==> src/rtl/dmg_irq_pkg.sv <==
// Shared definitions for the DMG interrupt controller.
//   - default IF/IE register addresses
//   - request source bit indices
//   - write-path FSM state encoding
package dmg_irq_pkg;

    localparam logic [15:0] IRQ_IF_ADDR = 16'hFF0F;
    localparam logic [15:0] IRQ_IE_ADDR = 16'hFFFF;

    localparam int unsigned IRQ_VBLANK = 0;
    localparam int unsigned IRQ_STAT   = 1;
    localparam int unsigned IRQ_TIMER  = 2;
    localparam int unsigned IRQ_SERIAL = 3;
    localparam int unsigned IRQ_JOYPAD = 4;

    typedef enum logic [1:0] {
        WR_IDLE    = 2'd0,
        WR_CAPTURE = 2'd1,
        WR_COMMIT  = 2'd2
    } wr_state_t;

endpackage

==> src/rtl/dmg_irq_edge.sv <==
// Registered rising-edge detector for the peripheral request lines.
// Ports:
//   CLK     in   clock
//   RESET   in   synchronous active-high reset
//   i_src   in   WIDTH request lines (level)
//   o_rise  out  WIDTH one-cycle rise flags (combinational from i_src)
module dmg_irq_edge #(
    parameter int unsigned WIDTH = 5
) (
    input  logic             CLK,
    input  logic             RESET,
    input  logic [WIDTH-1:0] i_src,
    output logic [WIDTH-1:0] o_rise
);

    logic [WIDTH-1:0] r_prev;
    logic             r_armed;

    // r_armed stays low for the first cycle after reset so a line already
    // high at release only reloads r_prev and never reports a rise.
    always_ff @(posedge CLK) begin
        if (RESET) begin
            r_prev  <= '0;
            r_armed <= 1'b0;
        end else begin
            r_prev  <= i_src;
            r_armed <= 1'b1;
        end
    end

    assign o_rise = i_src & ~r_prev & {WIDTH{r_armed}};

endmodule

==> src/rtl/dmg_irq_ctrl.sv <==
// DMG interrupt controller: latches request edges into IF, masks with IE,
// drives CPU_IRQ_TRIG toward the core and accepts its acknowledge.
// Optional feature macro: DMG_IRQ_OVERRUN_EN (overrun counter + sticky flag).
// Ports:
//   CLK, RESET        clock, synchronous active-high reset
//   A, D_IN, RD, WR   core bus (address, write data, read/write strobes)
//   D_OUT, D_OE       read data and its drive enable
//   IRQ_SRC           peripheral request lines (level)
//   CPU_IRQ_TRIG      registered pending & enabled requests
//   CPU_IRQ_ACK       one-hot acknowledge from the core
//   IRQ_OVERRUN_CNT   saturating overrun count      (DMG_IRQ_OVERRUN_EN only)
//   IRQ_OVERRUN_FLAG  sticky overrun indicator      (DMG_IRQ_OVERRUN_EN only)
module dmg_irq_ctrl
    import dmg_irq_pkg::*;
#(
    parameter int unsigned NUM_IRQ = 5,
    parameter logic [15:0] IF_ADDR = IRQ_IF_ADDR,
    parameter logic [15:0] IE_ADDR = IRQ_IE_ADDR
) (
    input  logic               CLK,
    input  logic               RESET,
    input  logic [15:0]        A,
    input  logic [7:0]         D_IN,
    output logic [7:0]         D_OUT,
    output logic               D_OE,
    input  logic               RD,
    input  logic               WR,
    input  logic [NUM_IRQ-1:0] IRQ_SRC,
    output logic [7:0]         CPU_IRQ_TRIG,
`ifdef DMG_IRQ_OVERRUN_EN
    output logic [7:0]         IRQ_OVERRUN_CNT,
    output logic               IRQ_OVERRUN_FLAG,
`endif
    input  logic [7:0]         CPU_IRQ_ACK
);

    wr_state_t          r_state;
    logic               r_to_ie;
    logic [7:0]         r_data;
    logic [NUM_IRQ-1:0] r_if;
    logic [7:0]         r_ie;
    logic [7:0]         r_trig;

    logic [NUM_IRQ-1:0] w_rise;
    logic [NUM_IRQ-1:0] w_ack;
    logic [NUM_IRQ-1:0] w_if_next;
    logic [7:0]         w_ie_next;
    logic [7:0]         w_trig_next;
    logic [7:0]         w_if_rd;
    logic               w_if_hit;
    logic               w_ie_hit;
    logic               w_unused_ack;

    dmg_irq_edge #(.WIDTH(NUM_IRQ)) u_edge (
        .CLK    (CLK),
        .RESET  (RESET),
        .i_src  (IRQ_SRC),
        .o_rise (w_rise)
    );

    assign w_if_hit     = (A == IF_ADDR);
    assign w_ie_hit     = (A == IE_ADDR);
    assign w_ack        = CPU_IRQ_ACK[NUM_IRQ-1:0];
    assign w_unused_ack = ^CPU_IRQ_ACK;

    // Priority: commit write, then ack clear, then rise set (set wins).
    always_comb begin
        w_if_next = r_if;
        w_ie_next = r_ie;
        if (r_state == WR_COMMIT) begin
            if (r_to_ie) w_ie_next = r_data;
            else         w_if_next = r_data[NUM_IRQ-1:0];
        end
        w_if_next = (w_if_next & ~w_ack) | w_rise;
        w_trig_next = '0;
        w_trig_next[NUM_IRQ-1:0] = w_if_next & w_ie_next[NUM_IRQ-1:0];
    end

    always_ff @(posedge CLK) begin
        if (RESET) begin
            r_state <= WR_IDLE;
            r_to_ie <= 1'b0;
            r_data  <= '0;
            r_if    <= '0;
            r_ie    <= '0;
            r_trig  <= '0;
        end else begin
            r_if   <= w_if_next;
            r_ie   <= w_ie_next;
            r_trig <= w_trig_next;
            case (r_state)
                WR_IDLE: begin
                    if (WR && (w_if_hit || w_ie_hit)) begin
                        r_state <= WR_CAPTURE;
                        r_to_ie <= w_ie_hit;
                        r_data  <= D_IN;
                    end
                end
                WR_CAPTURE: begin
                    if (WR) r_data  <= D_IN;
                    else    r_state <= WR_COMMIT;
                end
                WR_COMMIT: r_state <= WR_IDLE;
                default:   r_state <= WR_IDLE;
            endcase
        end
    end

    assign CPU_IRQ_TRIG = r_trig;

    // Reads see the registered values, so a read in COMMIT returns pre-write data.
    always_comb begin
        w_if_rd = 8'hFF;
        w_if_rd[NUM_IRQ-1:0] = r_if;
        D_OE  = 1'b0;
        D_OUT = 8'hFF;
        if (RD && w_if_hit) begin
            D_OE  = 1'b1;
            D_OUT = w_if_rd;
        end else if (RD && w_ie_hit) begin
            D_OE  = 1'b1;
            D_OUT = r_ie;
        end
    end

`ifdef DMG_IRQ_OVERRUN_EN
    logic       w_overrun;
    logic [7:0] r_ovr_cnt;
    logic       r_ovr_flag;

    assign w_overrun = |(w_rise & r_if & ~w_ack);

    always_ff @(posedge CLK) begin
        if (RESET) begin
            r_ovr_cnt  <= '0;
            r_ovr_flag <= 1'b0;
        end else if (w_overrun) begin
            r_ovr_flag <= 1'b1;
            if (r_ovr_cnt != 8'hFF) r_ovr_cnt <= r_ovr_cnt + 8'd1;
        end
    end

    assign IRQ_OVERRUN_CNT  = r_ovr_cnt;
    assign IRQ_OVERRUN_FLAG = r_ovr_flag;
`endif

endmodule

==> config.mk <==
export PLATFORM = asap7
export DESIGN_NAME = dmg_irq_ctrl
export DESIGN_NICKNAME = d
export VERILOG_FILES = /design/src/rtl/dmg_irq_pkg.sv /design/src/rtl/dmg_irq_edge.sv /design/src/rtl/dmg_irq_ctrl.sv
export SDC_FILE = /design/constraint.sdc
export NUM_CORES = 1
export LEC_CHECK = 0
export ABC_AREA = 1
export BUFFER_PORTS_ARGS = -buffer_cell BUFx2_ASAP7_75t_R
export CELL_PAD_IN_SITES_DETAIL_PLACEMENT = 0
export CELL_PAD_IN_SITES_GLOBAL_PLACEMENT = 1
export CORE_MARGIN = 2.5
export CORE_UTILIZATION = 25
export CORNER = TC
export CTS_BUF_LIST = BUFx8_ASAP7_75t_R
export CTS_CLUSTER_SIZE = 24
export DETAILED_ROUTE_END_ITERATION = 8
export PLACE_DENSITY_LB_ADDON = 0.1
export SLEW_MARGIN = 20
export SYNTH_ARGS = -nofsm -noshare
export SYNTH_HDL_FRONTEND = slang
export SYNTH_SLANG_ARGS = --single-unit
==> constraint.sdc <==
# times in ps, capacitances in fF
create_clock -name CLK -period 240 [get_ports CLK]
set_input_delay 48 -clock CLK [delete_from_list [all_inputs] [get_ports CLK]]
set_output_delay 48 -clock CLK [all_outputs]
set_load 0.5 [all_outputs]
==> impl_results.md, run 1 <==
- I/O Buffers: between 50 and 60
- Io pins: 58
- Detailed Route WL: between 500 and 600 um
- Buf/Inv on CP: 2
- Longest Clk Path Bufs: 2
- Area Growth Syn to Fin: 36.0%
- Wire length per cell: 1.74 um
- Yosys cell types: 22
- Clock root buffer: BUFx8
- CTS H-tree lvls: 2
- Cts bufs inserted: 5
- Final setup viols: 9
- Layout cell share with drive strength beyond 1: 47.7%
- Post-detail-place hpwl: 493 um
- Tmin final: 259 ps
- DR pass1 iterations: 2
- Worst-path clk slew: 16 ps
- Max rail drop VDD: 0.00327 V
- Max_cap viols: 0
- Crit-path cells: BUFx12f -> NAND2x2 -> NOR2x1 -> NAND2x2 -> NOR2x2 -> NAND2x1 -> AND2x2 -> OAI21x1 -> BUFx2
- Overflow after GRT: 0
- Pwr/cell area: 10400 mW/mm^2
- Die H: 15.2 um
- Initial Util: roughly a quarter
- Max Fclk: 3860 MHz
- Critical setup path kind: input port to primary output
- # hold bufs at CTS: 0
- Final Hold Viols: 0
- Outcome: complete, but fails checks
- Clk_skew: 2.55 ps
- Vias per inst: 4.99
- Core area: approximately 100 um^2
- Mapped cell area: 26.1 um^2
- Worst reg2reg path startpoint: r_state[0]
- Yosys warning count: 1
- Post-DRT Antenna Nets: 0
- Critical Path RT: 192 ps
- Avg Cell Area, Syn: 0.130 um^2
- Leakage power: 34.9 nW
- RSZ-0062 raised after global routing: true
- Syn Inst Count: 200
- Clock latency on the worst-skew pair: around 48 ps
- WL M2: ~250 um
- Nets: roughly 300
- Worst Path Arrival: between 200 and 250 ps
- GRT Util Overall: 3.19%
- Crit path top cell by count: NAND2x2
- Pin count of the biggest net entering global routing: 18
- Placer's final routability congestion estimate: approximately 0.50
- Cell row count: 37
- Crit path from: A[14]
- FF+latch count, synth: 35
- Die width: about 15 um
- Failing checks: negative setup slack
- CP peak stage delay: 25 ps
- Final Util: 34.9%
- First-pass GRT wire length: just over 900 um
- M3 routed WL: 242 um
- Critical Path Sink Type: primary output
- Min-delay src: IRQ_SRC[0]
- Async S/R FF share, synth: 0%
- Pwr Total: 0.367 mW
- Cell family with most CP delay: simple AND/OR/NAND/NOR gates
- Inserted Diodes: 0
- DRC viols: 0
- Vias in the first global route: around 1800
- Clk sinks: 35
- Critical path peak fanout: 8
- Die ar.: 231 um^2
- CP startpoint kind: input port
- Seq/Total Area, Yosys: 39.2%
- Initial DRC Count: 11
- Routed wl M4: roughly 53 um
- Max-slew violations: 0
- Worst hold slack: 21.0 ps
- Slew headroom: 74.6%
- Vias: 1697
- Fin crit share: 108%
- Least-Margin Pin Slew: 81.1 ps
- Worst setup margin: -18.8 ps
- CTS tree: built
- Critical Path Slowest Stage Cell: AND2x2
- Dominant synthesized flop cell: DFFHQNx1
- Hold Path Class: input port to flop
## stage by stage
stage	setup WS [ps]	instance area, um^2	setup TNS (ps)	cells
2_1_floorplan	10.7	26.1	0	202
3_3_place_gp	-29.7	32.5	-282	330
3_5_place_dp	-29.8	32.5	-276	330
4_1_cts	-25.2	35.1	-171	340
5_1_grt	-29.0	35.4	-220	340
6_report	-18.8	35.4	-135	340
## layer usage
layer / vias to the layer above / share of wire [%] / GRT usage (%)
M1: 757 / - / -
M2: 845 / 42 / 6.89
M3: 63 / 41 / 5.45
M4: 32 / 9.0 / 1.84
M5: 0 / 7.6 / 1.63
M6: 0 / 0 / 0
M7: - / 0 / 0
## cell usage after synthesis (2+ instances only)
| library cell | instances | area (um^2) |
|---|---|---|
| DFFHQNx1 | 35 | 10.2 |
| INVx1 | 20 | 0.875 |
| NAND2x1 | 20 | 1.75 |
| NOR2x1 | 19 | 1.66 |
| AND2x2 | 14 | 1.22 |
| OA21x2 | 13 | 1.33 |
| AOI21x1 | 11 | 1.28 |
| NOR2x2 | 10 | 1.46 |
| OAI21x1 | 9 | 1.05 |
| AND3x1 | 8 | 0.700 |
| BUFx2 | 8 | 0.583 |
| AO21x1 | 7 | 0.612 |
| NAND2x2 | 5 | 0.729 |
| NOR3x1 | 5 | 0.802 |
| OR3x1 | 5 | 0.437 |
| NAND3x1 | 3 | 0.481 |
| AND2x4 | 2 | 0.292 |
| BUFx6f | 2 | 0.292 |
## repair_timing
item	4_1_cts	5_1_grt
endpoints found under the setup margin	9	9
gates resized for setup	46	5
pin swaps	19	9
setup buffers	2	0
## worst register-to-register path: cells and delay by family, from the launching register on
| kind | cells | stage delay (ps) |
|---|---|---|
| compound gates | 1 | 17 |
| buf+inv | 2 | 50 |
| flops | 1 | 58 |
| simple gates | 2 | 75 |
## area by class of cell
class | count | area [um^2]
clock buffer | 6 | 1.05
clock inverter | 2 | 0.131
fill | 536 | 66.0
inverter | 21 | 0.933
multi-input combinational | 133 | 14.4
sequential | 35 | 10.2
tap | 74 | 2.16
tie | 3 | 0.131
timing repair buffer | 66 | 6.42
## kinds of logic (layout without fill, tap and decap cells)
family          count (synthesis)  after routing  synth area share [%]
buf+inv                        31             95                  6.94
compound gates                 40             40                  16.4
other cells                     1              3                 0.168
simple gates                   93             93                  37.3
flops                          35             35                  39.2
## registers in the layout (all words and copies together), names as in the netlist
signal          cells
r_if                5
u_edge.r_prev       5
u_edge.r_armed      1
CPU_IRQ_TRIG        5
r_ie                8
r_state             2
r_to_ie             1
r_data              8
## worst paths after layout
kind | slack [ps] | to | cells past startpoint
setup / recovery | -19 | D_OUT[0] | 9
hold / removal | 21 | u_edge.r_prev[0] | 2
hold reg to reg | 60 | r_ie[7] | 1
setup reg to reg | 28 | r_ie[5] | 5
## placed cells by master (no fill, tap or decap), types with 3 or more instances in the layout
cell type / n
AND2x2: 14
AND3x1: 8
AO21x1: 7
AOI21x1: 11
BUFx12f: 3
BUFx2: 28
BUFx3: 25
BUFx6f: 8
BUFx8: 6
DFFHQNx1: 35
INVx1: 20
NAND2x1: 13
NAND2x2: 12
NAND3x1: 3
NOR2x1: 19
NOR2x2: 10
NOR3x1: 5
OA21x2: 13
OAI21x1: 9
OR3x1: 5
TIELOx1: 3
## power by group
part | internal (mW) | leakage (nW) | switching (mW)
Clock | 0.0874 | 1.56 | 0.0616
Combinational | 0.0214 | 25.7 | 0.0202
Sequential | 0.176 | 7.73 | 0.000695
Total | 0.284 | 34.9 | 0.0825
(Power assumes the default switching activity.)
==> run 2, diff against run 1 <==
--- a/config.mk
+++ b/config.mk
@@ -15,7 +15,7 @@
 export CTS_BUF_LIST = BUFx8_ASAP7_75t_R
 export CTS_CLUSTER_SIZE = 24
 export DETAILED_ROUTE_END_ITERATION = 8
-export PLACE_DENSITY_LB_ADDON = 0.1
+export PLACE_DENSITY = 0.59
 export SLEW_MARGIN = 20
 export SYNTH_ARGS = -nofsm -noshare
 export SYNTH_HDL_FRONTEND = slang
==> impl_results.md, run 2 (synthesis gave the netlist of run 1 again) <==
- Cts bufs inserted: 5
- Pin count of the biggest net entering global routing: 18
- Core area: 101 um^2
- Hold Path Class: input port to flop
- Placer's final routability congestion estimate: 0.512
- Critical Path RT: 192 ps
- Pwr Total: roughly 0.36 mW
- RSZ-0062 raised after global routing: true
- Commonest non-fill, non-tap cells in the layout: DFFHQNx1, BUFx2, INVx1
- Pre-CTS WS: -26.3 ps
- Longest Clk Path Bufs: 2
- Largest regs: r_data (8), r_ie (8)
- Clk sinks: 35
- Wire length per cell: 1.64 um
- Failing checks: negative setup slack
- Critical Path Slowest Stage Cell: AND2x2
- DRC viols: 0
- Die ar.: 231 um^2
- Sw Ratio: 24.1%
- Critical path peak fanout: 3
- Reg power frac: about 49%
- Pwr/cell area: 10200 mW/mm^2
- Worst Path Arrival: 209 ps
- CP peak stage delay: 28 ps
- Cell family with most CP delay: simple AND/OR/NAND/NOR gates
- CTS H-tree lvls: 2
- Post-DRT Antenna Nets: 0
- Max_cap viols: 0
- Final Instance Area: 35.1 um^2
- Worst-path clk slew: 16 ps
- Vias: 1691
- Most common cell after layout, fill and taps aside: DFFHQNx1
- Least-Margin Pin Slew: 79.4 ps
- Crit-path cells: BUFx4f -> NAND2x2 -> NOR2x1 -> NAND2x2 -> NOR2x1 -> AND2x2 -> NAND2x1 -> OA21x2 -> BUFx2
- # hold bufs at CTS: 0
- Layout cell share with drive strength beyond 1: 47.3%
- Max Fclk: 3900 MHz
- Max-slew violations: 0
- Power share of the combinational group: 11.7%
- Post-detail-place hpwl: 473 um
- Inserted Diodes: 0
- Clock latency on the worst-skew pair: 48 ps
- Initial Util: 25.7%
- Io pins: 58
- Initial DRC Count: 6
- Critical Path Sink Type: primary output
- Clk_skew: 2.27 ps
- Worst setup margin: -16.5 ps
- Fin crit share: 107%
- GRT Util Overall: 3.03%
- Detailed Route WL: 555 um
- Clk pwr share: 39.3%
- Die width: 15.2 um
- Final Hold Viols: 0
- Slew headroom: between 70% and 80%
- Overflow after GRT: 0
- Final setup viols: 9
- Clock root buffer: BUFx8
- Critical setup path kind: input port to primary output
- Tmin final: 256 ps
- Leakage power: roughly 34 nW
- CP startpoint kind: input port
- CTS tree: built
- Buf/Inv on CP: 2
- Max rail drop VDD: 0.00274 V
- Nets: 304
- Vias in the first global route: 1754
- Die H: 15.2 um
- DR pass1 iterations: 2
- Vias per inst: 5.00
- Sw Pwr: around 0.087 mW
- I/O Buffers: 51
- Outcome: complete, but fails checks
- Dpl cell area: 32.2 um^2
- Final Util: 34.6%
- Area Growth Syn to Fin: 34.8%
- Internal: 0.273 mW
- Cell row count: 37
- First-pass GRT wire length: 865 um
==> run 2: worst paths after layout <==
path               from                to  slack (ps)  cells after the start
max               A[15]          D_OUT[4]         -16                      9
min          IRQ_SRC[1]  u_edge.r_prev[1]          21                      2
max reg2reg  r_state[1]         r_data[3]          30                      6
min reg2reg     r_ie[7]           r_ie[7]          55                      1
==> run 2: area by class of cell <==
class | instances | area [um^2]
multi-input cells | 133 | 14.4
fillers | 534 | 66.3
clock inverters | 3 | 0.233
flip-flops and latches | 35 | 10.2
tie cells | 3 | 0.131
well taps | 74 | 2.16
repair buffers | 64 | 6.17
inverters | 21 | 0.933
clock buffers | 5 | 0.875
==> run 2: power groups by stage <==
stage	clock (mW)	combinational (mW)	sequential [mW]
4_1_cts	0.144	0.0425	0.176
5_1_grt	0.150	0.0444	0.176
3_3_place_gp	0	0.0350	0.182
2_1_floorplan	0	0.0212	0.182
3_5_place_dp	0	0.0352	0.182
6_report	0.141	0.0422	0.176
==> run 2: worst register-to-register path, delay by kind of cell, from the launching register on <==
family,cells,stage delay (ps)
flops,1,55
buf+inv,2,51
compound gates,1,17
simple gates,3,77
==> run 2: metrics by stage <==
| step | setup TNS, ps | instances | hold slack [ps] |
|---|---|---|---|
| 2_1_floorplan | 0 | 202 | 53.5 |
| 3_3_place_gp | -218 | 328 | 54.8 |
| 3_5_place_dp | -222 | 328 | 55.3 |
| 4_1_cts | -155 | 337 | 21.0 |
| 5_1_grt | -196 | 338 | 19.3 |
| 6_report | -123 | 338 | 21.4 |
==> run 2: layer usage <==
layer / routed length, um / track usage [%]
M7: 0 / 0
M6: 0 / 0
M5: 42 / 1.79
M4: 77 / 2.39
M3: 213 / 4.93
M2: 221 / 6.04
==> run 2: repair_timing <==
| action | CTS | global route |
|---|---|---|
| setup buffers | 1 | 1 |
| pin swaps | 19 | 9 |
| gates resized for setup | 51 | 1 |
| setup endpoints to repair | 9 | 9 |
| hold endpoints to repair | 0 | 0 |
